### src/rtl/uart_tx_serializer.sv
`timescale 1ns/1ps
// ============================================================================
// uart_tx_serializer
// ----------------------------------------------------------------------------
// Transmit half of the CPLD UART datapath. A WIDTH-bit word is captured on an
// accepted load strobe and sent on the TX line as:
//    start (0) / data LSB-first / [parity] / stop (1)
// Each bit is held for CLKS_PER_BIT clock cycles. The LSB-first order matches
// the receiver's right-shift capture, so a word sent here comes out of the
// receiver unchanged.
//
// Optional feature macro: UART_TX_PARITY_EN
//    defined   : a parity bit (even, or odd when PARITY_ODD=1) follows the data
//    undefined : no parity state or register; DATA goes straight to STOP
//
// Parameters
//    WIDTH         data bits per frame (>=1)
//    CLKS_PER_BIT  clock cycles per serial bit (>=2)
//    PARITY_ODD    0 = even parity, 1 = odd parity (parity build only)
//
// Ports
//    i_clock         system clock, all state on the rising edge
//    i_async_resetL  asynchronous, active-low reset
//    i_load_enL      active-low load strobe, honoured only while idle
//    i_parallel_in   word to transmit, sampled only when a load is accepted
//    o_serial_out    TX line, idle high (registered)
//    o_busy          high while a frame is in flight (registered)
//    o_done          one-cycle pulse on the edge that ends the stop bit
// ============================================================================
module uart_tx_serializer #(
   parameter int WIDTH        = 8,
   parameter int CLKS_PER_BIT = 16,
   parameter int PARITY_ODD   = 0
) (
   input  logic             i_clock,
   input  logic             i_async_resetL,
   input  logic             i_load_enL,
   input  logic [WIDTH-1:0] i_parallel_in,
   output logic             o_serial_out,
   output logic             o_busy,
   output logic             o_done
);

   localparam int BAUD_W = $clog2(CLKS_PER_BIT);
   localparam int BIT_W  = (WIDTH > 1) ? $clog2(WIDTH) : 1;

   localparam logic [BAUD_W-1:0] BAUD_LAST = BAUD_W'(CLKS_PER_BIT - 1);
   localparam logic [BIT_W-1:0]  BIT_LAST  = BIT_W'(WIDTH - 1);

`ifdef UART_TX_PARITY_EN
   typedef enum logic [2:0] {
      S_IDLE,
      S_START,
      S_DATA,
      S_PARITY,
      S_STOP
   } state_t;

   localparam logic PARITY_INV = (PARITY_ODD != 0);
`else
   typedef enum logic [1:0] {
      S_IDLE,
      S_START,
      S_DATA,
      S_STOP
   } state_t;

   // PARITY_ODD only matters in the parity build; it is tied off here so the
   // parameter list stays identical between builds.
   logic unused_parity_odd;
   assign unused_parity_odd = (PARITY_ODD != 0);
`endif

   state_t            state_q, state_d;
   logic [WIDTH-1:0]  shreg_q, shreg_d;
   logic [BAUD_W-1:0] baud_q,  baud_d;
   logic [BIT_W-1:0]  bit_q,   bit_d;
   logic              serial_q, serial_d;
   logic              busy_q,   busy_d;
   logic              done_q,   done_d;
   logic              bit_end;

`ifdef UART_TX_PARITY_EN
   logic              parity_q, parity_d;
`endif

   // State register and every output flop. Reset is asynchronous so a frame
   // in flight is abandoned immediately and the TX line returns high without
   // waiting for a clock edge.
   always_ff @(posedge i_clock or negedge i_async_resetL) begin
      if (!i_async_resetL) begin
         state_q  <= S_IDLE;
         shreg_q  <= '0;
         baud_q   <= '0;
         bit_q    <= '0;
         serial_q <= 1'b1;
         busy_q   <= 1'b0;
         done_q   <= 1'b0;
`ifdef UART_TX_PARITY_EN
         parity_q <= 1'b0;
`endif
      end else begin
         state_q  <= state_d;
         shreg_q  <= shreg_d;
         baud_q   <= baud_d;
         bit_q    <= bit_d;
         serial_q <= serial_d;
         busy_q   <= busy_d;
         done_q   <= done_d;
`ifdef UART_TX_PARITY_EN
         parity_q <= parity_d;
`endif
      end
   end

   // Next-state logic. The baud counter runs 0..CLKS_PER_BIT-1 inside every
   // bit; reaching the last count marks a bit boundary, where the counter
   // wraps and the FSM or the data shifter advances.
   always_comb begin
      state_d  = state_q;
      shreg_d  = shreg_q;
      baud_d   = baud_q;
      bit_d    = bit_q;
      done_d   = 1'b0;
`ifdef UART_TX_PARITY_EN
      parity_d = parity_q;
`endif
      bit_end  = (baud_q == BAUD_LAST);

      case (state_q)
         S_IDLE: begin
            if (!i_load_enL) begin
               state_d  = S_START;
               shreg_d  = i_parallel_in;
               baud_d   = '0;
               bit_d    = '0;
`ifdef UART_TX_PARITY_EN
               parity_d = (^i_parallel_in) ^ PARITY_INV;
`endif
            end
         end

         S_START: begin
            if (bit_end) begin
               baud_d  = '0;
               bit_d   = '0;
               state_d = S_DATA;
            end else begin
               baud_d  = baud_q + BAUD_W'(1);
            end
         end

         S_DATA: begin
            if (bit_end) begin
               baud_d  = '0;
               shreg_d = shreg_q >> 1;
               if (bit_q == BIT_LAST) begin
                  bit_d = '0;
`ifdef UART_TX_PARITY_EN
                  state_d = S_PARITY;
`else
                  state_d = S_STOP;
`endif
               end else begin
                  bit_d = bit_q + BIT_W'(1);
               end
            end else begin
               baud_d = baud_q + BAUD_W'(1);
            end
         end

`ifdef UART_TX_PARITY_EN
         S_PARITY: begin
            if (bit_end) begin
               baud_d  = '0;
               state_d = S_STOP;
            end else begin
               baud_d  = baud_q + BAUD_W'(1);
            end
         end
`endif

         S_STOP: begin
            if (bit_end) begin
               baud_d  = '0;
               state_d = S_IDLE;
               done_d  = 1'b1;
            end else begin
               baud_d  = baud_q + BAUD_W'(1);
            end
         end

         default: begin
            state_d = S_IDLE;
         end
      endcase
   end

   // Output decode works from the *next* state and next shift register so
   // that the registered line changes on the same edge the FSM moves. This
   // keeps every output a flop while the start bit still appears on the
   // accepting edge.
   always_comb begin
      busy_d   = (state_d != S_IDLE);
      serial_d = 1'b1;
      case (state_d)
         S_START:  serial_d = 1'b0;
         S_DATA:   serial_d = shreg_d[0];
`ifdef UART_TX_PARITY_EN
         S_PARITY: serial_d = parity_d;
`endif
         default:  serial_d = 1'b1;
      endcase
   end

   assign o_serial_out = serial_q;
   assign o_busy       = busy_q;
   assign o_done       = done_q;

endmodule

### config.mk
export PLATFORM = ihp-sg13g2
export DESIGN_NAME = uart_tx_serializer
export DESIGN_NICKNAME = d
export VERILOG_FILES = /design/src/rtl/uart_tx_serializer.sv
export SDC_FILE = /design/constraint.sdc
export NUM_CORES = 1
export LEC_CHECK = 0
export BUFFER_PORTS_ARGS = -buffer_cell sg13g2_buf_2
export CORE_MARGIN = 20
export CORE_UTILIZATION = 40
export DETAILED_ROUTE_END_ITERATION = 16
export HOLD_SLACK_MARGIN = 0.1
export PLACE_DENSITY = 0.64
export SLEW_MARGIN = 20
export SYNTH_ARGS = -nofsm -noshare
export SYNTH_HDL_FRONTEND = slang
export SYNTH_SLANG_ARGS = --single-unit
### constraint.sdc
create_clock -name i_clock -period 1.2 [get_ports i_clock]
set_input_delay 0 -clock i_clock [delete_from_list [all_inputs] [get_ports i_clock]]
set_output_delay 0 -clock i_clock [all_outputs]
set_load 0.01 [all_outputs]
* Word level (Yosys, flattened, before mapping)
Cells that the tools add are included.
Word-level totals: register bits after elaboration 20, bits of input ports 11, output and inout bits 3, word-level logic and storage cells 47
Cells by class: $add $sub $neg 2, eq/ne operators 10, muxes and demuxes 20, reduce and logical (&&, ||, !) cells 7
Operators with widths (number):
- 8-bit two-way mux | 2
- 8-bit case mux with 2 select lines | 1
- 3-bit two-way mux | 4
- 2-bit two-way mux | 5
- 3-bit case mux with 3 select lines | 1
- 4-bit two-way mux | 2
- 2-bit case mux with 4 select lines | 1
- 4-bit case mux with 2 select lines | 1
- 2-bit equality test (second input constant) | 3
- 2-bit inequality test (second input constant) | 3
- 4-bit by 1-bit adder with 4-bit output (second input constant) | 1
- 2-bit by 1-bit equality test with 1-bit output (second input constant) | 2
- 4-bit equality test (second input constant) | 1
- 4-bit AND reduction | 1
- 2-bit nonzero test | 2
- 3-bit by 1-bit adder with 3-bit output (second input constant) | 1
- 3-bit equality test (second input constant) | 1
- 3-bit AND reduction | 1
- 3-bit nonzero test | 1
- 3-bit OR reduction | 1
- 2-bit zero test | 1
- 1-bit two-way mux | 2
- 1-bit case mux with 2 select lines | 1

* Longest topological paths before layout
Gate-level depths: netlist of run 1.
depth after elaboration 6, gate-level depth with buffers 7, gate-level depth less buffers 5

* Worst setup path before layout of run 1
No wires, ideal clock.
kind reg2reg, from register baud_q[0], to register serial_q, in the netlist o_serial_out, setup time 126 ps, data arrival time 861 ps, path slack 213 ps, stages on the path, launching flop included 6, buffers on the path 0, clock period less this slack 987 ps, cells stage by stage dfrbpq_1 and4_2 nand3_1 o21ai_1 nand3b_1 o21ai_1
On the way: word-level cells in the longest chain between the ends 5, elaborated cells between the ends (all ways) 10
Ends and longest elaborated chain:
- start: declaration | RTL line 76 | logic [BAUD_W-1:0] baud_q, baud_d;
- start signal: assignment | RTL line 105 | baud_q <= baud_d;
- 4-bit equality test (*) | RTL line 128 | bit_end = (baud_q == BAUD_LAST);
- 2-bit two-way mux (on tied branches) | RTL line 184, 144, 154
- 2-bit case mux with 4 select lines (*) | RTL line 130 | case (state_q)
- named net state_d[0] | RTL line 74 | state_t state_q, state_d;
- 2-bit equality test or 2-bit by 1-bit equality test with 1-bit output (tied branches) | RTL line 206 | case (state_d)
- 1-bit case mux with 2 select lines (*) | RTL line 206
- end signal: assignment | RTL line 107 | serial_q <= serial_d;
- end: declaration | RTL line 78 | logic serial_q, serial_d;
The timed path passes the listed nets; every way through them passes the cells marked *. The select of a mux whose other input is x is not followed. A chain may end at the register's enable or synchronous reset.

* Worst setup path after layout of run 1
from register baud_q[2], to register serial_q, in the netlist o_serial_out
Same word-level chain as after synthesis.

==> metrics.sh, run 1 <==
NETLIST_INSTANCES=97
POWER_uW=1150
CTS_CLK_PIN_SLEW_WORST_PATHS_NS=0.06
FMAX_GHz=0.9029
SLEW_HR_PCT=90.56
VIASPERCELL=5.831
GRT_MAX_DEGREE=9
LEAKAGEPOWER_uW=0.1266
DIE_HEIGHT_UM=105.4
DETAIL_ROUTE.DRC_VIOLATIONS=0
DIE_AREA_UM2=11110
SYNTHESIS.AREA_UM2=1711
FINALHOLDVIOLATIONS=0
DETAILROUTE.VIA_COUNT=758
YOSYSUNIQUECELLTYPES=21
YOSYS_REGISTER_BITS=20
FLOORPLAN.TAPCELLS=0
DETAIL_ROUTE.WL_PER_CELL_UM=20.25
FINAL_MIN_PERIOD_OVER_CLOCK_PERIOD_PCT=92.29
HOLD_CLASS='reg -> reg'
DP.FINAL_HPWL_UM=2007
AVGSYNTHCELLAREA_UM2=17.64
SYNTH_AREA_LEADERS='dfrbpq_1 57%, nand2_1 9.3%, o21ai_1 7.4%'
TIGHTESTPINTRANSITION_NS=0.2368
MAX-CLOCK-PATH-BUFFERS=2
GLOBALPLACE.CONGESTION=0.4966
CP_DATA_ARRIVAL_TIME_NS=1.17
AREA_OVERHEAD_OF_THE_LAYOUT_RELATIVE_TO_SYNTHESIS_PCT=19.51
DRT_WL_TOTAL_UM=2632
NETS=143
FP.DIEW_UM=105.4
WL_METAL2_UM=1424
DRV_FANOUT=0
YOSYSSEQAREASHARE_PCT=57.27
POWER.DENSITY_CELL_AREA_nW_PER_UM2=562.6
CTS.SINKS=20
DRV.MAX_CAP_VIOLATION_COUNT=0
CTS_HTREE_LEVELS=2
NUMBER_OF_MAX_SLEW_VIOLATIONS_IN_THE_FINAL_REPORT=0
INITIAL_CORE_UTIL_PCT=43.66
SYNTH.LARGEST_AREA_CELL='dfrbpq_1'
TOTALNEGATIVESETUPSLACK_NS=0
CTS.ROOT.BUFFER_CELL='buf_2'
WORST_SETUP_PATH_END_KIND='flip-flop'
CORE-AREA_UM2=3919
STATUS='finished, final reports clean'
ANT_NETS=0
GRT_ANTENNA_BEFORE_REPAIR=0
ROUTE.METAL3.WL_UM=1162
DR_PASS1_ITERATIONS=4
TRITONCTS.NUM_BUFFERS=5
SYN_NETS=108
GRT_FIRST_PASS_WIRELENGTH_UM=4420
TRITONCTS_CLOCK_TREE='done'
NUMBER_OF_GLOBAL_ROUTE_VIAS_BEFORE_REPAIR=770
GRT_USE_TOTAL_PCT=3.695
MAX-VDD-IR-DROP_mV=3.479
PORTBUFFERS=13
CP.REQUIRED_NS=1.26
TIMING.CRITICAL_PATH.FANOUT_MAX=5
DIODES=0
WORST_SKEW_PAIR.LATE_LATENCY_NS=0.19
SYNTH_TOP_AREA_SHARE_PCT=57.27
ROUTE.METAL4.WL_UM=45
GRT_OVERFLOW_TOTAL=0
SYNTH-WARNING-COUNT=1
SETUP_VIOL=0
FLOORPLAN.ROWS=16
SETUP_REPAIR_AFTER_GLOBAL_ROUTING_MISSED_ITS_MARGIN='no'
DETAILEDROUTE.FIRSTITERATIONVIOLATIONS=32
NUM_IO_PINS=14
FINALCRITICALPERIOD_NS=1.108
CRITICAL_PATH_CLASS='reg -> reg'
LAYOUT_CELL_SHARE_WITH_DRIVE_STRENGTH_BEYOND_1_PCT=18.46
FINCLKSKEW_NS=0.01004
TIMING.CRITICAL_PATH.FROM_TYPE='flip-flop'
critical path, cell delays in order, from the launching register on:
cell and delay [ns]:
dfrbpq_1 0.24, and4_2 0.24, nand3_1 0.14, o21ai_1 0.19, nand3b_1 0.12, o21ai_1 0.06
where the power goes:
part | total (uW) | switching, uW | internal [uW]
Combinational | 48.3 | 17.9 | 30.4
Sequential | 887 | 2.69 | 884
Clock | 215 | 132 | 82.9
placed cells by master (no fill, tap or decap):
cell / count
nand2_1: 22
and4_2: 1
buf_2: 18
a21oi_1: 3
dlygate4sd3_1: 10
inv_1: 4
and2_1: 2
buf_1: 8
nor2_2: 1
a22oi_1: 7
nand3b_1: 1
nand2b_1: 3
nor2b_2: 1
dfrbpq_2: 1
nand2_2: 1
nand3_1: 6
xnor2_1: 2
nand4_1: 2
xor2_1: 2
nor3_2: 1
o21ai_1: 14
nor2_1: 1
dfrbpq_1: 19
worst paths after layout:
kind,startpoint,endpoint,slack [ns],depth (start not counted)
max,baud_q[2],o_serial_out,0.09,5
min,shreg_q[3],shreg_q[3],0.29,2
max reg2reg,baud_q[2],o_serial_out,0.09,5
min reg2reg,shreg_q[3],shreg_q[3],0.29,2
max in group asynchronous,i_async_resetL,shreg_q[0],0.48,3
min in group asynchronous,i_async_resetL,bit_q[1],0.41,2
through the flow:
stage | cell area [um2] | cells | util, % | worst slack [ns] | hold WS [ns]
floorplan | 1711 | 97 | - | 0.2134 | 0.09557
global placement | 1827 | 114 | 46.62 | 0.1561 | 0.1631
detailed placement | 1827 | 114 | 46.62 | 0.1041 | 0.1687
CTS | 2036 | 129 | 51.94 | 0.06919 | 0.2966
global route | 2045 | 130 | 52.18 | 0.001332 | 0.3078
finish | 2045 | 130 | 52.18 | 0.09248 | 0.2944
Yosys cell counts (all sizes together):
cell,count
a21oi,3
a22oi,7
and2,2
and4,1
buf,3
dfrbpq,20
inv,4
nand2,23
nand2b,3
nand3,6
nand3b,1
nand4,2
nor2,2
nor2b,1
nor3,1
o21ai,14
xnor2,2
xor2,2
flip-flops by register name, indices dropped and copies added (netlist names):
name / count
baud_q: 4
state_q: 2
o_busy: 1
shreg_q: 8
o_done: 1
bit_q: 3
o_serial_out: 1
per-layer routing:
layer   part of all wire (%)  vias to the layer above  global-route usage, %
Metal1                     -                      415                      -
Metal2                    54                      333                  9.624
Metal3                    44                       10                  5.677
Metal4                   1.7                        0                      0
Metal5                     0                        -                      0
cell type report:
class | instances | area [um2]
inverter | 4 | 21.77
fill | 235 | 1874
timing repair buffer | 31 | 339.3
sequential | 20 | 981.6
clock buffer | 5 | 45.36
multi-input combinational | 70 | 656.8
what timing repair did:
item,CTS,global route
resized for setup,0,1
setup endpoints to repair,0,1
setup buffers,0,1
hold buffers,10,0
endpoints found under the hold margin,19,0
cells by family after synthesis:
family | share of synthesized area [%]
XOR/XNOR | 3.394
AND/OR/NAND/NOR | 21.53
flip-flops | 57.27
buffers and inverters | 4.348
AO/OA/AOI/OAI | 13.45
No activity file was read; power rests on OpenSTA's default activity.
==> run 2, diff against run 1 <==
--- a/config.mk
+++ b/config.mk
@@ -5,12 +5,14 @@
 export SDC_FILE = /design/constraint.sdc
 export NUM_CORES = 1
 export LEC_CHECK = 0
+export ABC_AREA = 1
 export BUFFER_PORTS_ARGS = -buffer_cell sg13g2_buf_2
 export CORE_MARGIN = 20
 export CORE_UTILIZATION = 40
 export DETAILED_ROUTE_END_ITERATION = 16
 export HOLD_SLACK_MARGIN = 0.1
 export PLACE_DENSITY = 0.64
+export RECOVER_POWER = 100
 export SLEW_MARGIN = 20
 export SYNTH_ARGS = -nofsm -noshare
 export SYNTH_HDL_FRONTEND = slang
==> run 2 against run 1 <==
Compared with the run above:
- power decreased by 3.7%
- clock power about the same
- wire length decreased by 2.3%
- core utilization fell by 0.45 points
- cell area down 1.6%
- largest power group unchanged
- flip-flop and latch count is the same
- non-clock buffer count is 4 lower
- clock skew fell by 0.0027 ns
- sequential power is 3.8% lower
- worst hold slack better by 0.0074 ns
- die area fell by 1.5%
==> metrics.sh, run 2 <==
TIMING.CRITICAL_PATH.FANOUT_MAX=7
NUM_IO_PINS=14
FLOORPLAN.ROWS=16
NUMBER_OF_MAX_SLEW_VIOLATIONS_IN_THE_FINAL_REPORT=0
DRT_WL_TOTAL_UM=2572
DIE_AREA_UM2=10940
DETAIL_ROUTE.WL_PER_CELL_UM=18.91
YOSYS_REGISTER_BITS=20
LARGEST_REG_FLOPS=8
TRITONCTS_CLOCK_TREE='done'
DETAIL_ROUTE.DRC_VIOLATIONS=0
WORST_SETUP_PATH_END_KIND='flip-flop'
VIASPERCELL=5.353
YOSYSSEQAREASHARE_PCT=58.70
GRT_USE_TOTAL_PCT=3.660
SLEW_HR_PCT=90.97
STDCELL_AREA_UM2=2012
WORST_SKEW_PAIR.LATE_LATENCY_NS=0.19
ANT_NETS=0
TOP_REGS='shreg_q x8, baud_q x4, bit_q x3'
CORE-AREA_UM2=3890
CELLINTERNALPOWER_uW=962.8
DRV_FANOUT=0
GLOBALPLACE.CONGESTION=0.4881
MOST_FREQUENTLY_USED_FLOP_MASTER_AFTER_SYNTHESIS='dfrbpq_1'
P_SW_uW=144.9
COMMONEST_CELLS_AFTER_ROUTING_FILL_AND_TAPS_ASIDE='20 x dfrbpq_1, 17 x inv_1, 14 x nand2_1, 14 x buf_2, 12 x o21ai_1'
FINCLKSKEW_NS=0.007361
SYNTHESIS.AREA_UM2=1669
SYNTH_TOP_AREA_SHARE_PCT=58.70
DP.FINAL_HPWL_UM=2008
REGMOSTFLOPS='shreg_q'
DR_PASS1_ITERATIONS=4
SYNTH.LARGEST_AREA_CELL='dfrbpq_1'
LEAKAGEPOWER_uW=0.1281
DRV.MAX_CAP_VIOLATION_COUNT=0
CRITICAL_PATH_CLASS='reg -> reg'
SYNTH_COMMONEST_CELLS='20 x dfrbpq_1, 16 x inv_1, 14 x nand2_1'
YOSYSUNIQUECELLTYPES=17
AVGSYNTHCELLAREA_UM2=16.05
TIMING.CRITICAL_PATH.FROM_TYPE='flip-flop'
MOSTFREQUENTLAYOUTCELL='dfrbpq_1'
SYN_NETS=115
POWER_FRAC_SEQ_PCT=77.0
GRT_FIRST_PASS_WIRELENGTH_UM=4320
DETAILEDROUTE.FIRSTITERATIONVIOLATIONS=27
P_SW_SHARE_PCT=13.08
P_CLK_SHARE_PCT=19.3
CTS.ROOT.BUFFER_CELL='buf_2'
CTS_HTREE_LEVELS=2
DIODES=0
WORST_SETUP_SLACK_FINAL_NS=0.1190
NETS=149
GRT_OVERFLOW_TOTAL=0
FILLER_CELL_COUNT=225
FLOORPLAN.TAPCELLS=0
WHS_NS=0.3018
INITIAL_CORE_UTIL_PCT=42.91
CP.REQUIRED_NS=1.26
AREA_OVERHEAD_OF_THE_LAYOUT_RELATIVE_TO_SYNTHESIS_PCT=20.54
FP.DIEW_UM=104.6
CP_DATA_ARRIVAL_TIME_NS=1.14
GRT_ANTENNA_BEFORE_REPAIR=0
STATUS='finished, final reports clean'
SYNTH_MOST_COMMON_CELL='dfrbpq_1'
NUMBER_OF_GLOBAL_ROUTE_VIAS_BEFORE_REPAIR=779
PLACE_AREA_UM2=1816
POWER.DENSITY_CELL_AREA_nW_PER_UM2=550.5
MAX-CLOCK-PATH-BUFFERS=2
MAX-VDD-IR-DROP_mV=2.365
SYNTH_AREA_LEADERS='dfrbpq_1 59%, o21ai_1 6.5%, nand2_1 6.1%'
SETUP_REPAIR_AFTER_GLOBAL_ROUTING_MISSED_ITS_MARGIN='no'
DIE_HEIGHT_UM=104.6
DETAILROUTE.VIA_COUNT=728
HOLD_CLASS='reg -> reg'
FMAX_GHz=0.9251
TIGHTESTPINTRANSITION_NS=0.2264
NETLIST_INSTANCES=104
FINALCRITICALPERIOD_NS=1.081
SETUP_VIOL=0
TOTALNEGATIVESETUPSLACK_NS=0
FINAL_MIN_PERIOD_OVER_CLOCK_PERIOD_PCT=90.08
TRITONCTS.NUM_BUFFERS=5
FINALHOLDVIOLATIONS=0
POWER_uW=1108
LAYOUT_CELL_SHARE_WITH_DRIVE_STRENGTH_BEYOND_1_PCT=17.65
PLACE_WS_NS=0.1468
GRT_MAX_DEGREE=9
COMBPWRFRAC_PCT=3.7
PORTBUFFERS=13
SYNTH-WARNING-COUNT=1
CTS.SINKS=20
CTS_CLK_PIN_SLEW_WORST_PATHS_NS=0.05
run 2: through the flow:
step,util [%],std cells
finish,51.73,136
global route,51.73,136
CTS,52.05,136
detailed placement,46.69,121
global placement,46.69,121
floorplan,-,104
run 2: cells by family (layout without fill, tap and decap cells):
| family | count (synthesis) | in the layout | synth area share, % |
|---|---|---|---|
| AOI/OAI and AO/OA | 23 | 23 | 13.47 |
| buffers and inverters | 20 | 52 | 7.175 |
| DFF | 20 | 20 | 58.70 |
| and+or+nand+nor | 41 | 41 | 20.65 |
run 2: power groups by stage:
| stage | logic [uW] | registers [uW] | clock network, uW |
|---|---|---|---|
| after floorplan | 1.42 | 867 | 0 |
| after global placement | 21.8 | 866 | 0 |
| after detailed placement | 22.2 | 866 | 0 |
| after CTS | 41.8 | 852 | 220 |
| after global routing | 43.6 | 850 | 248 |
| final | 40.9 | 853 | 214 |
run 2: timing repair:
| item | in CTS | in global routing |
|---|---|---|
| hold endpoints to repair | 14 | 0 |
| setup buffers | 0 | 0 |
| resized for setup | 0 | 0 |
| hold buffers | 10 | 0 |
run 2: worst max-delay path, stage by stage, from the launching register on:
cell and delay (ns):
dfrbpq_1 0.23, inv_4 0.04, nor2_1 0.14, inv_1 0.09, nor2_2 0.16, nor2_2 0.05, nor2_1 0.11, nand2_2 0.08
a21oi_2 0.06
run 2: area by class of cell:
cell class / instances / area, um2 / share of cell area (%)
multi-input combinational: 64 / 566.1 / 28.13
inverter: 20 / 117.9 / 5.861
timing repair buffer: 27 / 303.0 / 15.06
clock buffer: 5 / 45.36 / 2.254
sequential: 20 / 979.8 / 48.69
run 2: path summary, 6_finish.rpt:
kind                            cells past startpoint  slack, ns      startpoint      endpoint
worst min-delay path                                1       0.30        bit_q[2]      bit_q[2]
max in group asynchronous                           3       0.46  i_async_resetL      bit_q[1]
worst min register to register                      1       0.30        bit_q[2]      bit_q[2]
min in group asynchronous                           2       0.43  i_async_resetL    shreg_q[3]
worst max-delay path                                8       0.12      state_q[1]  o_serial_out
worst max register to register                      8       0.12      state_q[1]  o_serial_out
run 2: per-layer routing:
metal / part of all wire [%] / GRT usage [%] / up-vias / wire length [um]
Metal5: 0 / 0 / - / 0
Metal2: 53 / 9.045 / 305 / 1369
Metal4: 1.8 / 0 / 0 / 47
Metal3: 45 / 5.995 / 11 / 1155
Metal1: - / - / 412 / -
==> run 3, diff against run 2 <==
--- a/config.mk
+++ b/config.mk
@@ -7,11 +7,13 @@
 export LEC_CHECK = 0
 export ABC_AREA = 1
 export BUFFER_PORTS_ARGS = -buffer_cell sg13g2_buf_2
+export CELL_PAD_IN_SITES_DETAIL_PLACEMENT = 0
+export CELL_PAD_IN_SITES_GLOBAL_PLACEMENT = 1
 export CORE_MARGIN = 20
 export CORE_UTILIZATION = 40
 export DETAILED_ROUTE_END_ITERATION = 16
 export HOLD_SLACK_MARGIN = 0.1
-export PLACE_DENSITY = 0.64
+export PLACE_DENSITY = 0.77
 export RECOVER_POWER = 100
 export SLEW_MARGIN = 20
 export SYNTH_ARGS = -nofsm -noshare
==> run 3 against run 2 <==
Compared with the run above:
- via count increased by 1.6%
- core utilization is 0.14 points higher
- critical path depth is 1 lower
- wire length up 2.2%
- clock skew shrank 0.00086 ns
- flip-flop and latch count unchanged
- sequential power about the same
==> metrics.sh, run 3 (synthesis results as in run 2) <==
STATUS='finished, final reports clean'
GRT_FIRST_PASS_WIRELENGTH_UM=4262
DETAILROUTE.VIA_COUNT=740
TRITONCTS_CLOCK_TREE='done'
NUMPLACEDINSTANCES=121
WL_METAL2_UM=1372
PORTBUFFERS=13
SLEW_HR_PCT=90.82
CP.REQUIRED_NS=1.27
DIODES=0
AREA_OVERHEAD_OF_THE_LAYOUT_RELATIVE_TO_SYNTHESIS_PCT=20.87
WORST_SKEW_PAIR.LATE_LATENCY_NS=0.19
HOLD_CLASS='reg -> reg'
GLOBALPLACE.CONGESTION=0.4789
DR_PASS1_ITERATIONS=4
POWER.DENSITY_CELL_AREA_nW_PER_UM2=549.9
CTS_POST_SETUP_BUFFERS_INSERTED=0
TIMING.CRITICAL_PATH.FROM_TYPE='flip-flop'
GRT_MAX_DEGREE=9
DETAIL_ROUTE.DRC_VIOLATIONS=0
FP.DIEW_UM=104.6
DETAIL_ROUTE.WL_PER_CELL_UM=19.32
CTS_CLK_PIN_SLEW_WORST_PATHS_NS=0.06
DIE_HEIGHT_UM=104.6
FINALCRITICALPERIOD_NS=1.056
POWER_uW=1109
DETAILEDROUTE.FIRSTITERATIONVIOLATIONS=33
NUMBER_OF_GLOBAL_ROUTE_VIAS_BEFORE_REPAIR=775
TIMING.CRITICAL_PATH.FANOUT_MAX=7
CP_DATA_ARRIVAL_TIME_NS=1.12
SLOWEST_DELAY_NS=0.23
CTS_HTREE_LEVELS=2
WHS_NS=0.2973
REGMOSTFLOPS='shreg_q'
NUMBER_OF_MAX_SLEW_VIOLATIONS_IN_THE_FINAL_REPORT=0
WORST_SETUP_PATH_END_KIND='flip-flop'
MOSTFREQUENTLAYOUTCELL='dfrbpq_1'
LAYOUT_CELL_SHARE_WITH_DRIVE_STRENGTH_BEYOND_1_PCT=19.12
SETUP_VIOL=0
VIASPERCELL=5.441
ANT_NETS=0
DRV_FANOUT=0
CTS.ROOT.BUFFER_CELL='buf_2'
FINISH.UTILIZATION_PCT=51.87
CORE-AREA_UM2=3890
DP.FINAL_HPWL_UM=2043
GRT_OVERFLOW_TOTAL=0
ROUTE.METAL4.WL_UM=31
FLOORPLAN.TAPCELLS=0
LEAKAGEPOWER_uW=0.1251
DIE_AREA_UM2=10940
REGTOREGSETUPSLACK_NS=0.14
DRV.MAX_CAP_VIOLATION_COUNT=0
FINCLKSKEW_NS=0.006496
LARGEST_REG_FLOPS=8
FLOORPLAN.ROWS=16
CTSRESIZECOUNT=0
INITIAL_CORE_UTIL_PCT=42.91
WORSTPATHCELLLIST='inv_4 > nor2_1 > inv_1 > nor2_2 > buf_1 > a22oi_1 > o21ai_1'
GRT_USE_TOTAL_PCT=3.777
CTS.SINKS=20
TOTALNEGATIVESETUPSLACK_NS=0
TOP_REGS='shreg_q x8, baud_q x4, bit_q x3'
FMAX_GHz=0.9468
COMMONEST_CELLS_AFTER_ROUTING_FILL_AND_TAPS_ASIDE='20 x dfrbpq_1, 16 x inv_1, 14 x nand2_1, 14 x buf_2, 12 x o21ai_1'
ROUTE.METAL3.WL_UM=1224
NUM_IO_PINS=14
INSTANCES_NO_FILL=136
SETUP_REPAIR_AFTER_GLOBAL_ROUTING_MISSED_ITS_MARGIN='no'
FINALHOLDVIOLATIONS=0
FINAL_MIN_PERIOD_OVER_CLOCK_PERIOD_PCT=88.02
GRT_ANTENNA_BEFORE_REPAIR=0
MAX-VDD-IR-DROP_mV=3.605
DRT_WL_TOTAL_UM=2628
CRITICAL_PATH_CLASS='reg -> reg'
TIGHTESTPINTRANSITION_NS=0.2302
MAX-CLOCK-PATH-BUFFERS=2
CRIT_PATH_TOP_DELAY_CELL='dfrbpq_1'
NETS=149
TRITONCTS.NUM_BUFFERS=5
## run 3: timing repair
action	CTS	global route
endpoints found under the hold margin	14	0
endpoints found under the setup margin	0	0
hold buffers	10	0
## run 3: area by class of cell
| cell class | count | area [um2] |
|---|---|---|
| Clock buffer | 5 | 45.36 |
| Fill cell | 230 | 1872 |
| Inverter | 20 | 119.8 |
| Multi-Input combinational cell | 64 | 569.7 |
| Sequential cell | 20 | 979.8 |
| Timing Repair Buffer | 27 | 303.0 |
## run 3: path summary, 6_finish.rpt
| check | to | from | depth (start not counted) |
|---|---|---|---|
| max in group asynchronous | bit_q[2] | i_async_resetL | 3 |
| hold / removal | bit_q[2] | bit_q[2] | 1 |
| hold reg to reg | bit_q[2] | bit_q[2] | 1 |
| setup / recovery | shreg_q[5] | state_q[1] | 7 |
| setup reg to reg | shreg_q[5] | state_q[1] | 7 |
| min in group asynchronous | shreg_q[3] | i_async_resetL | 2 |
## run 3: stage by stage
step / setup slack [ns] / area (um2)
floorplan: 0.2802 / 1669
global placement: 0.1908 / 1816
detailed placement: 0.1631 / 1816
CTS: 0.1379 / 2025
global route: 0.02135 / 2018
finish: 0.1438 / 2018
## run 3: critical path, delay by kind of cell (launching register included)
| kind | cells | cell delay (ns) |
|---|---|---|
| DFF | 1 | 0.23 |
| and+or+nand+nor | 2 | 0.29 |
| buffers and inverters | 3 | 0.28 |
| AOI/OAI and AO/OA | 2 | 0.12 |
## run 3: per-layer routing
| metal | share of wire, % | GRT usage [%] |
|---|---|---|
| Metal5 | 0 | 0 |
| Metal4 | 1.2 | 0 |
| Metal3 | 47 | 6.363 |
| Metal2 | 52 | 9.091 |
## run 3: power breakdown
part | total (uW) | internal, uW | switching, uW
sequential | 853 | 853 | 0
combinational | 41.1 | 27.3 | 13.7
clock | 216 | 82.8 | 133
